### src/rtl/elevator_scheduler_if.sv
// Call/status bundle between the request source and the elevator scheduler.
// With ELEVATOR_ESTOP_EN defined, the bundle also carries the estop input.
interface elevator_scheduler_if #(
    parameter int NUM_FLOORS = 4,
    parameter int FLOOR_W    = 2
);
    logic [NUM_FLOORS-1:0] req;
    logic [FLOOR_W-1:0]    current_floor;
    logic                  direction;
    logic                  door;
    logic                  moving;
    logic [NUM_FLOORS-1:0] pending;
`ifdef ELEVATOR_ESTOP_EN
    logic                  estop;

    modport master (output req, estop,
                    input  current_floor, direction, door, moving, pending);
    modport slave  (input  req, estop,
                    output current_floor, direction, door, moving, pending);
`else
    modport master (output req,
                    input  current_floor, direction, door, moving, pending);
    modport slave  (input  req,
                    output current_floor, direction, door, moving, pending);
`endif
endinterface

### src/rtl/elevator_scheduler.sv
// SCAN-order scheduler for one elevator car, with floor travel and door dwell timing.
// Optional ELEVATOR_ESTOP_EN adds an estop input that freezes travel, departure and dwell.
module elevator_scheduler #(
    parameter int NUM_FLOORS    = 4,
    parameter int FLOOR_W       = 2,
    parameter int TRAVEL_CYCLES = 2,
    parameter int DOOR_CYCLES   = 3
) (
    input logic                 clk,
    input logic                 reset_n,
    elevator_scheduler_if.slave bus
);
    localparam int TW = (TRAVEL_CYCLES > 1) ? $clog2(TRAVEL_CYCLES) : 1;
    localparam int DW = (DOOR_CYCLES > 1) ? $clog2(DOOR_CYCLES) : 1;

    typedef enum logic [1:0] {IDLE, MOVE, DOOR} state_t;

    state_t                state;
    logic [FLOOR_W-1:0]    floor_q;
    logic                  direction_q;
    logic                  door_q;
    logic                  moving_q;
    logic [NUM_FLOORS-1:0] pending_q;
    logic [TW-1:0]         travel_cnt;
    logic [DW-1:0]         door_cnt;
    logic                  halt;

`ifdef ELEVATOR_ESTOP_EN
    assign halt = bus.estop;
`else
    assign halt = 1'b0;
`endif

    // True when any set bit of p lies strictly above (up=1) or below (up=0) floor f.
    function automatic logic any_beyond(input logic [NUM_FLOORS-1:0] p,
                                        input logic [FLOOR_W-1:0] f, input logic up);
        any_beyond = 1'b0;
        for (int i = 0; i < NUM_FLOORS; i++)
            if ((up && i > int'(f)) || (!up && i < int'(f)))
                any_beyond = any_beyond | p[i];
    endfunction

    function automatic logic [NUM_FLOORS-1:0] floor_mask(input logic [FLOOR_W-1:0] f);
        floor_mask = {{(NUM_FLOORS-1){1'b0}}, 1'b1} << f;
    endfunction

    logic [FLOOR_W-1:0]    step_floor;
    logic [NUM_FLOORS-1:0] captured;
    logic                  ahead_here, behind_here, ahead_next;

    // NOTE: every combinational output gets a value on every path, so no latch is inferred.
    always_comb begin
        step_floor  = direction_q ? floor_q + FLOOR_W'(1) : floor_q - FLOOR_W'(1);
        captured    = pending_q | bus.req;
        ahead_here  = any_beyond(pending_q, floor_q, direction_q);
        behind_here = any_beyond(pending_q, floor_q, !direction_q);
        ahead_next  = any_beyond(pending_q, step_floor, direction_q);
    end

    // NOTE: sequential state uses non-blocking assignments only; a later assignment to
    // pending_q in the same cycle overrides the default capture, which is how clear wins.
    always_ff @(posedge clk) begin
        if (!reset_n) begin
            state       <= IDLE;
            floor_q     <= '0;
            direction_q <= 1'b1;
            door_q      <= 1'b0;
            moving_q    <= 1'b0;
            pending_q   <= '0;
            travel_cnt  <= '0;
            door_cnt    <= '0;
        end else begin
            pending_q <= captured;
            case (state)
                IDLE: begin
                    if (pending_q[floor_q]) begin
                        state     <= DOOR;
                        door_q    <= 1'b1;
                        door_cnt  <= '0;
                        pending_q <= captured & ~floor_mask(floor_q);
                    end else if (!halt && (ahead_here || behind_here)) begin
                        state      <= MOVE;
                        moving_q   <= 1'b1;
                        travel_cnt <= '0;
                        if (!ahead_here)
                            direction_q <= !direction_q;
                    end
                end
                MOVE: begin
                    if (!halt) begin
                        if (travel_cnt == TW'(TRAVEL_CYCLES - 1)) begin
                            travel_cnt <= '0;
                            floor_q    <= step_floor;
                            if (pending_q[step_floor]) begin
                                state     <= DOOR;
                                moving_q  <= 1'b0;
                                door_q    <= 1'b1;
                                door_cnt  <= '0;
                                pending_q <= captured & ~floor_mask(step_floor);
                            end else if (!ahead_next) begin
                                state    <= IDLE;
                                moving_q <= 1'b0;
                            end
                        end else begin
                            travel_cnt <= travel_cnt + TW'(1);
                        end
                    end
                end
                DOOR: begin
                    // Calls for the open floor are absorbed for the whole dwell.
                    pending_q <= captured & ~floor_mask(floor_q);
                    if (!halt) begin
                        if (door_cnt == DW'(DOOR_CYCLES - 1)) begin
                            state  <= IDLE;
                            door_q <= 1'b0;
                        end else begin
                            door_cnt <= door_cnt + DW'(1);
                        end
                    end
                end
                default: state <= IDLE;
            endcase
        end
    end

    assign bus.current_floor = floor_q;
    assign bus.direction     = direction_q;
    assign bus.door          = door_q;
    assign bus.moving        = moving_q;
    assign bus.pending       = pending_q;
endmodule

### src/flat_wrapper.sv
// flat-port wrapper written by rule: the top's interface ports become plain ports
module elevator_scheduler_flat 
#(
    parameter int NUM_FLOORS    = 4,
    parameter int FLOOR_W       = 2,
    parameter int TRAVEL_CYCLES = 2,
    parameter int DOOR_CYCLES   = 3
)
  (clk, reset_n, bus_req, bus_current_floor, bus_direction, bus_door, bus_moving, bus_pending);
  elevator_scheduler_if #(.NUM_FLOORS(NUM_FLOORS), .FLOOR_W(FLOOR_W)) bus_i ();
  input logic clk;
  input logic reset_n;
  input wire logic [$bits(bus_i.req)-1:0] bus_req;
  output wire logic [$bits(bus_i.current_floor)-1:0] bus_current_floor;
  output wire logic [$bits(bus_i.direction)-1:0] bus_direction;
  output wire logic [$bits(bus_i.door)-1:0] bus_door;
  output wire logic [$bits(bus_i.moving)-1:0] bus_moving;
  output wire logic [$bits(bus_i.pending)-1:0] bus_pending;
  assign bus_i.req = bus_req;
  assign bus_current_floor = bus_i.current_floor;
  assign bus_direction = bus_i.direction;
  assign bus_door = bus_i.door;
  assign bus_moving = bus_i.moving;
  assign bus_pending = bus_i.pending;
  elevator_scheduler #(.NUM_FLOORS(NUM_FLOORS), .FLOOR_W(FLOOR_W), .TRAVEL_CYCLES(TRAVEL_CYCLES), .DOOR_CYCLES(DOOR_CYCLES)) u_core (.clk(clk), .reset_n(reset_n), .bus(bus_i));
endmodule
### config.mk
export PLATFORM = asap7
export DESIGN_NAME = elevator_scheduler_flat
export DESIGN_NICKNAME = d
export VERILOG_FILES = /design/src/rtl/elevator_scheduler_if.sv /design/src/rtl/elevator_scheduler.sv /design/src/flat_wrapper.sv
export SDC_FILE = /design/constraint.sdc
export NUM_CORES = 1
export LEC_CHECK = 0
export ABC_AREA = 1
export BUFFER_PORTS_ARGS = -buffer_cell BUFx2_ASAP7_75t_R
export CELL_PAD_IN_SITES_DETAIL_PLACEMENT = 1
export CELL_PAD_IN_SITES_GLOBAL_PLACEMENT = 2
export CORE_ASPECT_RATIO = 1.25
export CORE_UTILIZATION = 40
export CORNER = TC
export CTS_BUF_LIST = BUFx8_ASAP7_75t_R BUFx16f_ASAP7_75t_R
export DETAILED_ROUTE_END_ITERATION = 8
export PLACE_DENSITY = 0.95
export SLEW_MARGIN = 20
export SYNTH_ARGS = -nofsm -noshare
export SYNTH_HDL_FRONTEND = slang
export SYNTH_SLANG_ARGS = --single-unit
### constraint.sdc
# times in ps, capacitances in fF
create_clock -name clk -period 768 [get_ports clk]
set_input_delay 76.8 -clock clk [delete_from_list [all_inputs] [get_ports clk]]
set_output_delay 76.8 -clock clk [all_outputs]
set_load 5 [all_outputs]
==> impl_metrics.json, run 1 <==
{
  "drtAntennaViolNets": 0,
  "drt_drc_violations_left": 0,
  "m4_length_um": 22,
  "yosys_warnings": 1,
  "antenna_cells": 0,
  "worst_clock_skew_ps": 2.011,
  "period_needed_ps": 371.3,
  "startpoint_type": "register",
  "leakage_nw": 16.98,
  "cp.required_ps": 798,
  "postCtsSetupBuffers": 0,
  "hold_path_depth": 1,
  "maxSlewHeadroom_pct": 55.43,
  "track_usage_pct": 6.778,
  "drt_iter0_markers": 9,
  "post_synth_inst_count": 172,
  "finalMaxSlewViolations": 0,
  "status": "completed",
  "io_pins": 15,
  "wl_per_cell_um": 1.682,
  "fp.dieW_um": 8.152,
  "yosysUniqueCellTypes": 26,
  "first_pass_iters": 2,
  "synthToLayoutAreaGrowth_pct": 13.33,
  "grt_pass1_vias": 1450,
  "root_buffer": "BUFx8",
  "grt_overflow": 0,
  "clk_latency_ps": 44,
  "num_vias": 1384,
  "cts-resized-gates": 0,
  "instances_no_fill": 239,
  "holdBufCountCts": 0,
  "fin_nets": 190,
  "syn_nets": 178,
  "cpPeakStageDelay_ps": 112,
  "syn_area_sq_um": 18.93,
  "dpl.hpwl_um": 348.1,
  "routabilityCongestion": 0.4850,
  "crit_top_cell": "AOI21x1",
  "syn_area_per_cell_sq_um": 0.1100,
  "grt_pass1_wl_um": 682,
  "holdWs_ps": 53.81,
  "routed_wl_um": 402,
  "numCtsBuffers": 3,
  "cap_violations": 0,
  "fin_crit_sh_pct": 48.35,
  "crit_family": "flip-flops",
  "fmax_mhz": 2693,
  "finalHoldViolations": 0,
  "p_per_area_nw_per_um2": 6618,
  "rows": 28,
  "path_depth": 8,
  "cp.arrival_ps": 401,
  "critical_path_class": "register to register",
  "core_area_sq_um": 46.13,
  "grt_setup_unrepaired": "false",
  "fin_util_pct": 46.49,
  "cp-end-kind": "register",
  "via_per_inst": 5.791,
  "path_buf_inv": 1,
  "finalSetupTns_ps": 0,
  "clkTransAtPathRegs_ps": 13,
  "worst_pin_slew_ps": 142.6,
  "synth_seq_cells": 14,
  "wl_m3_um": 228,
  "m2_length_um": 138,
  "port_buffers": 14,
  "hp-class": "register to register",
  "dieArea_sq_um": 78.99,
  "die_y_um": 9.690,
  "yosysSeqAreaShare_pct": 21.57,
  "dp.cells": 235,
  "crit_fanout": 14,
  "path_cells": "INVx1 > NAND2x1 > AOI21x1 > OAI21x1 > AOI21x1 > AOI21x1 > NAND3x1 > AOI21x1",
  "cts_buffer_depth": 2,
  "final-setup-viol-count": 0,
  "htreeDepth": 1,
  "final_layout_size_suffix_gt1_share_pct": 18.58,
  "crit_slowest_cell": "DFFHQNx1",
  "clock_sinks": 14,
  "reg2reg_depth": 8,
  "start_util_pct": 41.02,
  "cts_tree": "built",
  "ir_worst_vdd_mv": 0.9990,
  "grt_max_degree": 15
}
state kept, by name, summed over array words and instances (netlist names):
name                      cells
u_core.state                  2
u_core.bus.direction          1
u_core.bus.moving             1
u_core.bus.pending            4
u_core.door_cnt               2
u_core.bus.door               1
u_core.travel_cnt             1
u_core.bus.current_floor      2
cells in the mapped netlist (all sizes together):
| master | count | area [sq um] |
|---|---|---|
| AO21 | 8 | 0.6998 |
| DFFHQN | 14 | 4.082 |
| NOR2 | 23 | 2.070 |
| AND3 | 3 | 0.2624 |
| OA21 | 5 | 0.5103 |
| OAI21 | 19 | 2.216 |
| AOI21 | 17 | 1.983 |
| XOR2 | 1 | 0.1604 |
| INV | 31 | 1.429 |
| NOR3 | 1 | 0.1604 |
| AOI22 | 1 | 0.1458 |
| BUF | 7 | 0.8311 |
| NAND3 | 6 | 0.9623 |
| OA211 | 1 | 0.1166 |
| AND2 | 4 | 0.3499 |
| AO32 | 2 | 0.2333 |
| NAND2 | 23 | 2.129 |
| OA22 | 1 | 0.1458 |
| OR3 | 5 | 0.4374 |
final timing paths:
path	startpoint	to	slack, ps
worst min register to register	u_core.bus.door	u_core.bus.door	54
worst min-delay path	u_core.bus.door	u_core.bus.door	54
worst max-delay path	u_core.bus.current_floor[0]	u_core.bus.moving	397
worst max register to register	u_core.bus.current_floor[0]	u_core.bus.moving	397
cells by family after synthesis:
logic type	share of synthesized area, %
DFF	21.57
xor gates and xnor gates	0.8475
buffers and inverters	11.94
and+or+nand+nor	33.67
AOI/OAI and AO/OA	31.97
power by group:
part           switching, W  internal (W)
sequential       0.00000856     0.0000315
combinational     0.0000490     0.0000274
clock            0.00000794     0.0000176
total             0.0000655     0.0000764
cells in the final DEF (no fill, tap or decap):
| cell | Yosys | routed |
|---|---|---|
| OA21x2 | 5 | 5 |
| NOR3x1 | 1 | 1 |
| BUFx8 | 0 | 4 |
| OAI21x1 | 19 | 19 |
| NOR2x2 | 1 | 1 |
| AO32x1 | 2 | 2 |
| OA211x2 | 1 | 1 |
| AND3x1 | 3 | 3 |
| OA22x2 | 1 | 1 |
| NAND2x1 | 21 | 21 |
| NAND2x2 | 2 | 2 |
| NAND3x1 | 6 | 6 |
| INVx1 | 30 | 30 |
| NOR2x1 | 22 | 22 |
| BUFx2 | 3 | 14 |
| AOI22x1 | 1 | 1 |
| AND2x2 | 4 | 4 |
| AO21x1 | 8 | 8 |
| INVx6 | 1 | 1 |
| DFFHQNx1 | 14 | 14 |
| OR3x1 | 5 | 5 |
| AOI21x1 | 17 | 17 |
| XOR2x2 | 1 | 1 |
stage by stage:
step | worst slack [ps] | total power, W | area, sq um
after floorplan | 485.6 | 0.0001079 | 18.92
after global placement | 405.6 | 0.0001163 | 20.75
after detailed placement | 396.5 | 0.0001177 | 20.75
after CTS | 397.5 | 0.0001428 | 21.45
after global routing | 380.8 | 0.0001476 | 21.45
final | 396.7 | 0.0001419 | 21.45
layer usage:
metal | up-vias | global-route usage [%] | part of all wire, %
M3 | 50 | 15.77 | 57
M2 | 746 | 13.18 | 34
M4 | 13 | 1.199 | 5.5
M7 | - | 0 | 0
M5 | 0 | 2.222 | 3.0
M1 | 575 | - | -
M6 | 0 | 0 | 0
final cells by class:
| cell class | count | area [sq um] |
|---|---|---|
| multi-input combinational | 120 | 12.58 |
| tap | 56 | 1.633 |
| timing repair buffer | 14 | 1.021 |
| inverter | 31 | 1.429 |
| clock buffer | 4 | 0.6998 |
| fill | 341 | 24.68 |
| sequential | 14 | 4.082 |
Note: power is estimated with default switching activity, not from simulation.
==> run 2: changes to the inputs <==
--- a/config.mk
+++ b/config.mk
@@ -5,16 +5,16 @@
 export SDC_FILE = /design/constraint.sdc
 export NUM_CORES = 1
 export LEC_CHECK = 0
-export ABC_AREA = 1
+export ABC_AREA = 0
 export BUFFER_PORTS_ARGS = -buffer_cell BUFx2_ASAP7_75t_R
 export CELL_PAD_IN_SITES_DETAIL_PLACEMENT = 1
 export CELL_PAD_IN_SITES_GLOBAL_PLACEMENT = 2
 export CORE_ASPECT_RATIO = 1.25
-export CORE_UTILIZATION = 40
+export CORE_UTILIZATION = 37
 export CORNER = TC
 export CTS_BUF_LIST = BUFx8_ASAP7_75t_R BUFx16f_ASAP7_75t_R
 export DETAILED_ROUTE_END_ITERATION = 8
-export PLACE_DENSITY = 0.95
+export PLACE_DENSITY = 0.92
 export SLEW_MARGIN = 20
 export SYNTH_ARGS = -nofsm -noshare
 export SYNTH_HDL_FRONTEND = slang
==> constraint.sdc (replaced) <==
# times in ps, capacitances in fF
create_clock -name clk -period 370 [get_ports clk]
set_input_delay 37 -clock clk [delete_from_list [all_inputs] [get_ports clk]]
set_output_delay 37 -clock clk [all_outputs]
set_load 5 [all_outputs]
==> run 2 against run 1 <==
  * Power increased by 100%
  * Clock power increased by 110%
  * Synthesized cell count decreased by 16%
  * Critical path type unchanged
  * Largest cell class unchanged
  * Register-to-register slack worse by 340 ps
==> impl_metrics.json, run 2 <==
{
  "status": "completed",
  "critical_path_class": "register to register",
  "ir_worst_vdd_mv": 2.316,
  "drt_drc_violations_left": 0,
  "clk_latency_ps": 44,
  "async_flop_share_pct": 0,
  "root_buffer": "BUFx8",
  "synth.most_common_cell": "OA21x2",
  "port_buffers": 14,
  "clock_sinks": 14,
  "hp-class": "input port to register",
  "reg2reg_depth": 7,
  "hold_path_depth": 2,
  "htreeDepth": 1,
  "fin_nets": 166,
  "layout_common_cells": "OA21x2 (22), OR3x1 (14), BUFx2 (14), DFFHQNx1 (14), OA211x2 (11)",
  "leakage_nw": 18.62,
  "syn_nets": 151,
  "cp.arrival_ps": 345,
  "io_pins": 15,
  "rows": 28,
  "crit_fanout": 13,
  "netlist.area_leader.share_pct": 23.45,
  "fin_total_pwr_w": 0.0002852,
  "start_util_pct": 37.74,
  "startpoint_type": "register",
  "final_layout_size_suffix_gt1_share_pct": 48.43,
  "dp.cells": 211,
  "first_pass_iters": 2,
  "wl_per_cell_um": 1.791,
  "dpl.hpwl_um": 305.7,
  "instances_no_fill": 215,
  "routabilityCongestion": 0.5083,
  "fin_util_pct": 44.15,
  "postCtsSetupBuffers": 0,
  "largest_reg_flops": 4,
  "yosysSeqAreaShare_pct": 23.45,
  "finalMaxSlewViolations": 0,
  "final-setup-viol-count": 0,
  "yosysUniqueCellTypes": 29,
  "clkTransAtPathRegs_ps": 13,
  "cts_buffer_depth": 2,
  "dieArea_sq_um": 78.66,
  "cp.required_ps": 404,
  "numCtsBuffers": 3,
  "period_needed_ps": 311.2,
  "post_synth_inst_count": 145,
  "fmax_mhz": 3213,
  "drtAntennaViolNets": 0,
  "layout_commonest_cell": "OA21x2",
  "maxSlewHeadroom_pct": 71.93,
  "grt_overflow": 0,
  "grt_max_degree": 14,
  "routed_wl_um": 385,
  "syn_area_per_cell_sq_um": 0.1201,
  "synth_common_cells": "OA21x2 (22), DFFHQNx1 (14), OR3x1 (14), OA211x2 (11)",
  "yosysTopAreaCell": "DFFHQNx1",
  "synth_seq_cells": 14,
  "worst_clock_skew_ps": 1.384,
  "yosys_warnings": 1,
  "cts_tree": "built",
  "grt_pass1_vias": 1336,
  "die_y_um": 9.669,
  "finalHoldViolations": 0,
  "p_per_area_nw_per_um2": 14000,
  "holdBufCountCts": 0,
  "fin_crit_sh_pct": 84.11,
  "holdWs_ps": 25.34,
  "grt_pass1_wl_um": 630,
  "synth_area_leaders": "DFFHQNx1 (23%), OA21x2 (13%), OA211x2 (7.4%)",
  "track_usage_pct": 6.467,
  "cp-end-kind": "register",
  "finalSetupTns_ps": 0,
  "via_per_inst": 6.372,
  "syn_area_sq_um": 17.41,
  "synthToLayoutAreaGrowth_pct": 17.00,
  "cap_violations": 0,
  "ys.flop_type": "DFFHQNx1",
  "cts-resized-gates": 0,
  "antenna_cells": 0,
  "worst_pin_slew_ps": 89.82,
  "num_vias": 1370,
  "drt_iter0_markers": 22,
  "fillers": 319,
  "grt_setup_unrepaired": "false",
  "fp.dieW_um": 8.135,
  "core_area_sq_um": 46.13
}
-- run 2: cell types whose count changed after synthesis, sizes merged, moves of 10 or more --
cell	previous run	this run
OA211	1	11
INV	31	14
OAI21	19	5
AOI21	17	1
NOR2	23	2
OA21	5	22
NAND2	23	10
-- run 2: cell families after synthesis --
logic type,count (synthesis),synth area share [%]
simple gates,43,22.11
xor+xnor,4,3.685
flops,14,23.45
buf+inv,24,9.296
compound gates,60,41.46
-- run 2: layer usage --
layer  GRT usage (%)  vias to the layer above  routed length (um)
M3             14.76                       38                 211
M2             12.42                      769                 149
M1                 -                      554                   -
M7                 0                        -                   0
M4             2.100                        9                  17
M6                 0                        0                   0
M5             1.767                        0                   7
-- run 2: worst max-delay path: stages (launching register included) --
cell and delay [ps]:
DFFHQNx1 80, BUFx3 44, NAND2x1 12, OA211x2 44
NOR2x1 27, AND3x1 33, AND5x1 42, OR3x1 17
-- run 2: through the flow --
step | area [sq um] | worst slack [ps]
final | 20.37 | 58.78
after global placement | 19.67 | 63.48
after global routing | 20.37 | 51.26
after floorplan | 17.41 | 90.11
after CTS | 20.37 | 60.14
after detailed placement | 19.67 | 54.75
-- run 2: final timing paths --
path | startpoint | end | slack [ps]
max | u_core.bus.current_floor[1] | u_core.bus.direction | 59
min | bus_req[2] | u_core.bus.pending[2] | 25
max reg2reg | u_core.bus.current_floor[1] | u_core.bus.direction | 59
min reg2reg | u_core.bus.door | u_core.bus.door | 59
-- run 2: layout make-up --
cell class | instances | area [sq um] | area share, %
Multi-Input combinational cell | 107 | 11.71 | 57.48
Sequential cell | 14 | 4.082 | 20.04
Tap cell | 56 | 1.633 | 8.017
Timing Repair Buffer | 20 | 1.545 | 7.588
Clock buffer | 4 | 0.6998 | 3.436
Inverter | 14 | 0.6998 | 3.436
-- run 2: power by group --
| part | internal (W) | switching, W | total (W) |
|---|---|---|---|
| combinational | 0.0000724 | 0.0000794 | 0.000152 |
| sequential | 0.0000638 | 0.0000168 | 0.0000806 |
| clock | 0.0000365 | 0.0000163 | 0.0000528 |
==> run 3: changes to the inputs <==
--- a/config.mk
+++ b/config.mk
@@ -10,11 +10,11 @@
 export CELL_PAD_IN_SITES_DETAIL_PLACEMENT = 1
 export CELL_PAD_IN_SITES_GLOBAL_PLACEMENT = 2
 export CORE_ASPECT_RATIO = 1.25
-export CORE_UTILIZATION = 37
+export CORE_UTILIZATION = 34
 export CORNER = TC
 export CTS_BUF_LIST = BUFx8_ASAP7_75t_R BUFx16f_ASAP7_75t_R
 export DETAILED_ROUTE_END_ITERATION = 8
-export PLACE_DENSITY = 0.92
+export PLACE_DENSITY = 0.89
 export SLEW_MARGIN = 20
 export SYNTH_ARGS = -nofsm -noshare
 export SYNTH_HDL_FRONTEND = slang
==> constraint.sdc (replaced) <==
# times in ps, capacitances in fF
create_clock -name clk -period 270 [get_ports clk]
set_input_delay 27 -clock clk [delete_from_list [all_inputs] [get_ports clk]]
set_output_delay 27 -clock clk [all_outputs]
set_load 5 [all_outputs]
==> run 3 against run 2 <==
  * Final area is 13% higher
  * Critical path depth stayed put
  * Via count is 11% higher
  * Global-route usage is 0.50 points higher
  * Critical endpoint unchanged
  * Core utilization is 2.2 points higher
  * First-iteration DRC count is 41% lower
  * The flow now finishes with violations (setup timing)
==> impl_metrics.json, run 3 (same netlist as run 2, synthesis figures left out) <==
{
  "status": "finished, violations left",
  "violations": "setup timing",
  "routed_wl_um": 442,
  "hold_path_depth": 2,
  "hold_end": "u_core.bus.pending[1]",
  "wl_m3_um": 253,
  "layout_commonest_cell": "BUFx3",
  "period_needed_ps": 274.9,
  "finalHoldViolations": 0,
  "cp-end-kind": "register",
  "fin_nets": 191,
  "worst_pin_slew_ps": 60.59,
  "ff_latch_area_sq_um": 4.082,
  "worstHoldStart": "bus_req[1]",
  "cpPeakStageDelay_ps": 71,
  "startpoint_type": "register",
  "cp.arrival_ps": 315,
  "clk_latency_ps": 44,
  "grt_overflow": 0,
  "r2r_slack_ps": -5,
  "pre_cts_ws_ps": -7.319,
  "first_pass_iters": 2,
  "numCtsBuffers": 3,
  "grt_pass1_wl_um": 723,
  "multi_input_area_sq_um": 11.82,
  "fin_util_pct": 46.32,
  "finalMaxSlewViolations": 0,
  "p_per_area_nw_per_um2": 19190,
  "fillers": 362,
  "path_cells": "BUFx3 > NAND2x1 > OA211x2 > BUFx6f > OR4x1 > OA31x2 > OR3x1",
  "placed_area_sq_um": 21.97,
  "clock_sinks": 14,
  "grt_pass1_vias": 1505,
  "final_layout_size_suffix_gt1_share_pct": 56.52,
  "dieArea_sq_um": 84.00,
  "ir_worst_vdd_mv": 3.426,
  "maxSlewHeadroom_pct": 81.07,
  "track_usage_pct": 6.970,
  "crit_slowest_cell": "DFFHQNx1",
  "clkTransAtPathRegs_ps": 14,
  "fin_area_sq_um": 23.11,
  "regToRegStartpoint": "u_core.bus.current_floor[1]",
  "fmax_mhz": 3638,
  "m4_length_um": 24,
  "leakage_nw": 24.03,
  "cp.required_ps": 310,
  "worst_clock_skew_ps": 1.679,
  "drt_drc_violations_left": 0,
  "die_y_um": 10,
  "io_pins": 15,
  "largest_reg_flops": 4,
  "m2_length_um": 157,
  "grt_setup_unrepaired": "true",
  "fin_crit_sh_pct": 101.8,
  "cts_tree": "built",
  "dpl.hpwl_um": 360,
  "final-setup-viol-count": 2,
  "htreeDepth": 1,
  "hp-class": "input port to register",
  "start_util_pct": 34.89,
  "critical_path_class": "register to register",
  "cap_violations": 0,
  "synthToLayoutAreaGrowth_pct": 32.74,
  "drtAntennaViolNets": 0,
  "cts_buffer_depth": 2,
  "crit_fanout": 5,
  "drt_iter0_markers": 13,
  "rows": 29,
  "fp.dieW_um": 8.400,
  "wl_per_cell_um": 1.826,
  "num_vias": 1521,
  "r2r_end": "u_core.bus.direction",
  "grt_max_degree": 15,
  "root_buffer": "BUFx8",
  "port_buffers": 14,
  "antenna_cells": 0,
  "routabilityCongestion": 0.5192,
  "reg2reg_depth": 7,
  "layout_common_cells": "BUFx3 (25), OA21x2 (22), OR3x1 (14), BUFx2 (14), DFFHQNx1 (14)",
  "via_per_inst": 6.285,
  "critPathLaunch": "u_core.bus.current_floor[1]",
  "core_area_sq_um": 49.89,
  "setup_slack_ps": -4.901
}
==> run 3: layer usage <==
layer	global-route usage, %	part of all wire [%]	up-vias
M1	-	-	604
M2	13.43	36	861
M3	16.64	57	48
M4	1.778	5.4	8
M5	1.282	1.4	0
M6	0	0	0
M7	0	0	-
==> run 3: per-stage QoR <==
stage / power (W) / TNS [ps] / hold slack, ps / std cells
finish: 0.0004435 / -7.171 / 14.81 / 242
global placement: 0.0003580 / -1.974 / 58.30 / 235
global route: 0.0004578 / -34.37 / 14.96 / 242
CTS: 0.0004409 / -5.261 / 14.94 / 241
detailed placement: 0.0003635 / -18.22 / 58.98 / 235
floorplan: 0.0002886 / 0 / 40.80 / 145
==> run 3: where the power goes <==
part,total (W),internal [W],switching [W]
logic,0.000267,0.000138,0.000129
registers,0.000102,0.0000874,0.0000149
clock network,0.0000739,0.0000501,0.0000238
==> run 3: worst max-delay path by stage <==
stage	end	slack [ps]	cells after the start
2_1_floorplan	u_core.bus.direction	2	6
3_3_place_gp	u_core.bus.direction	-2	7
3_5_place_dp	u_core.bus.direction	-7	7
4_1_cts	u_core.bus.moving	-3	7
5_1_grt	u_core.bus.direction	-10	7
6_report	u_core.bus.direction	-5	7
==> run 3: timing repair <==
action | in CTS | in global routing
pin swaps | 2 | 5
resized for setup | 1 | 2
endpoints found under the setup margin | 5 | 6
setup buffers | 2 | 1
hold buffers | 0 | 0
==> run 3: final cells by class <==
class | instances | share of cell area, %
multi-input cells | 107 | 51.17
flip-flops and latches | 14 | 17.67
repair buffers | 45 | 17.67
well taps | 58 | 7.319
inverters | 14 | 3.155
clock buffers | 4 | 3.028
==> run 3: worst max-delay path: cells and delay by family (launching register included) <==
kind                   cells  cell delay (ps)
flip-flops                 1               71
AO/OA/AOI/OAI              2               69
buffers and inverters      2               52
AND/OR/NAND/NOR            3               79
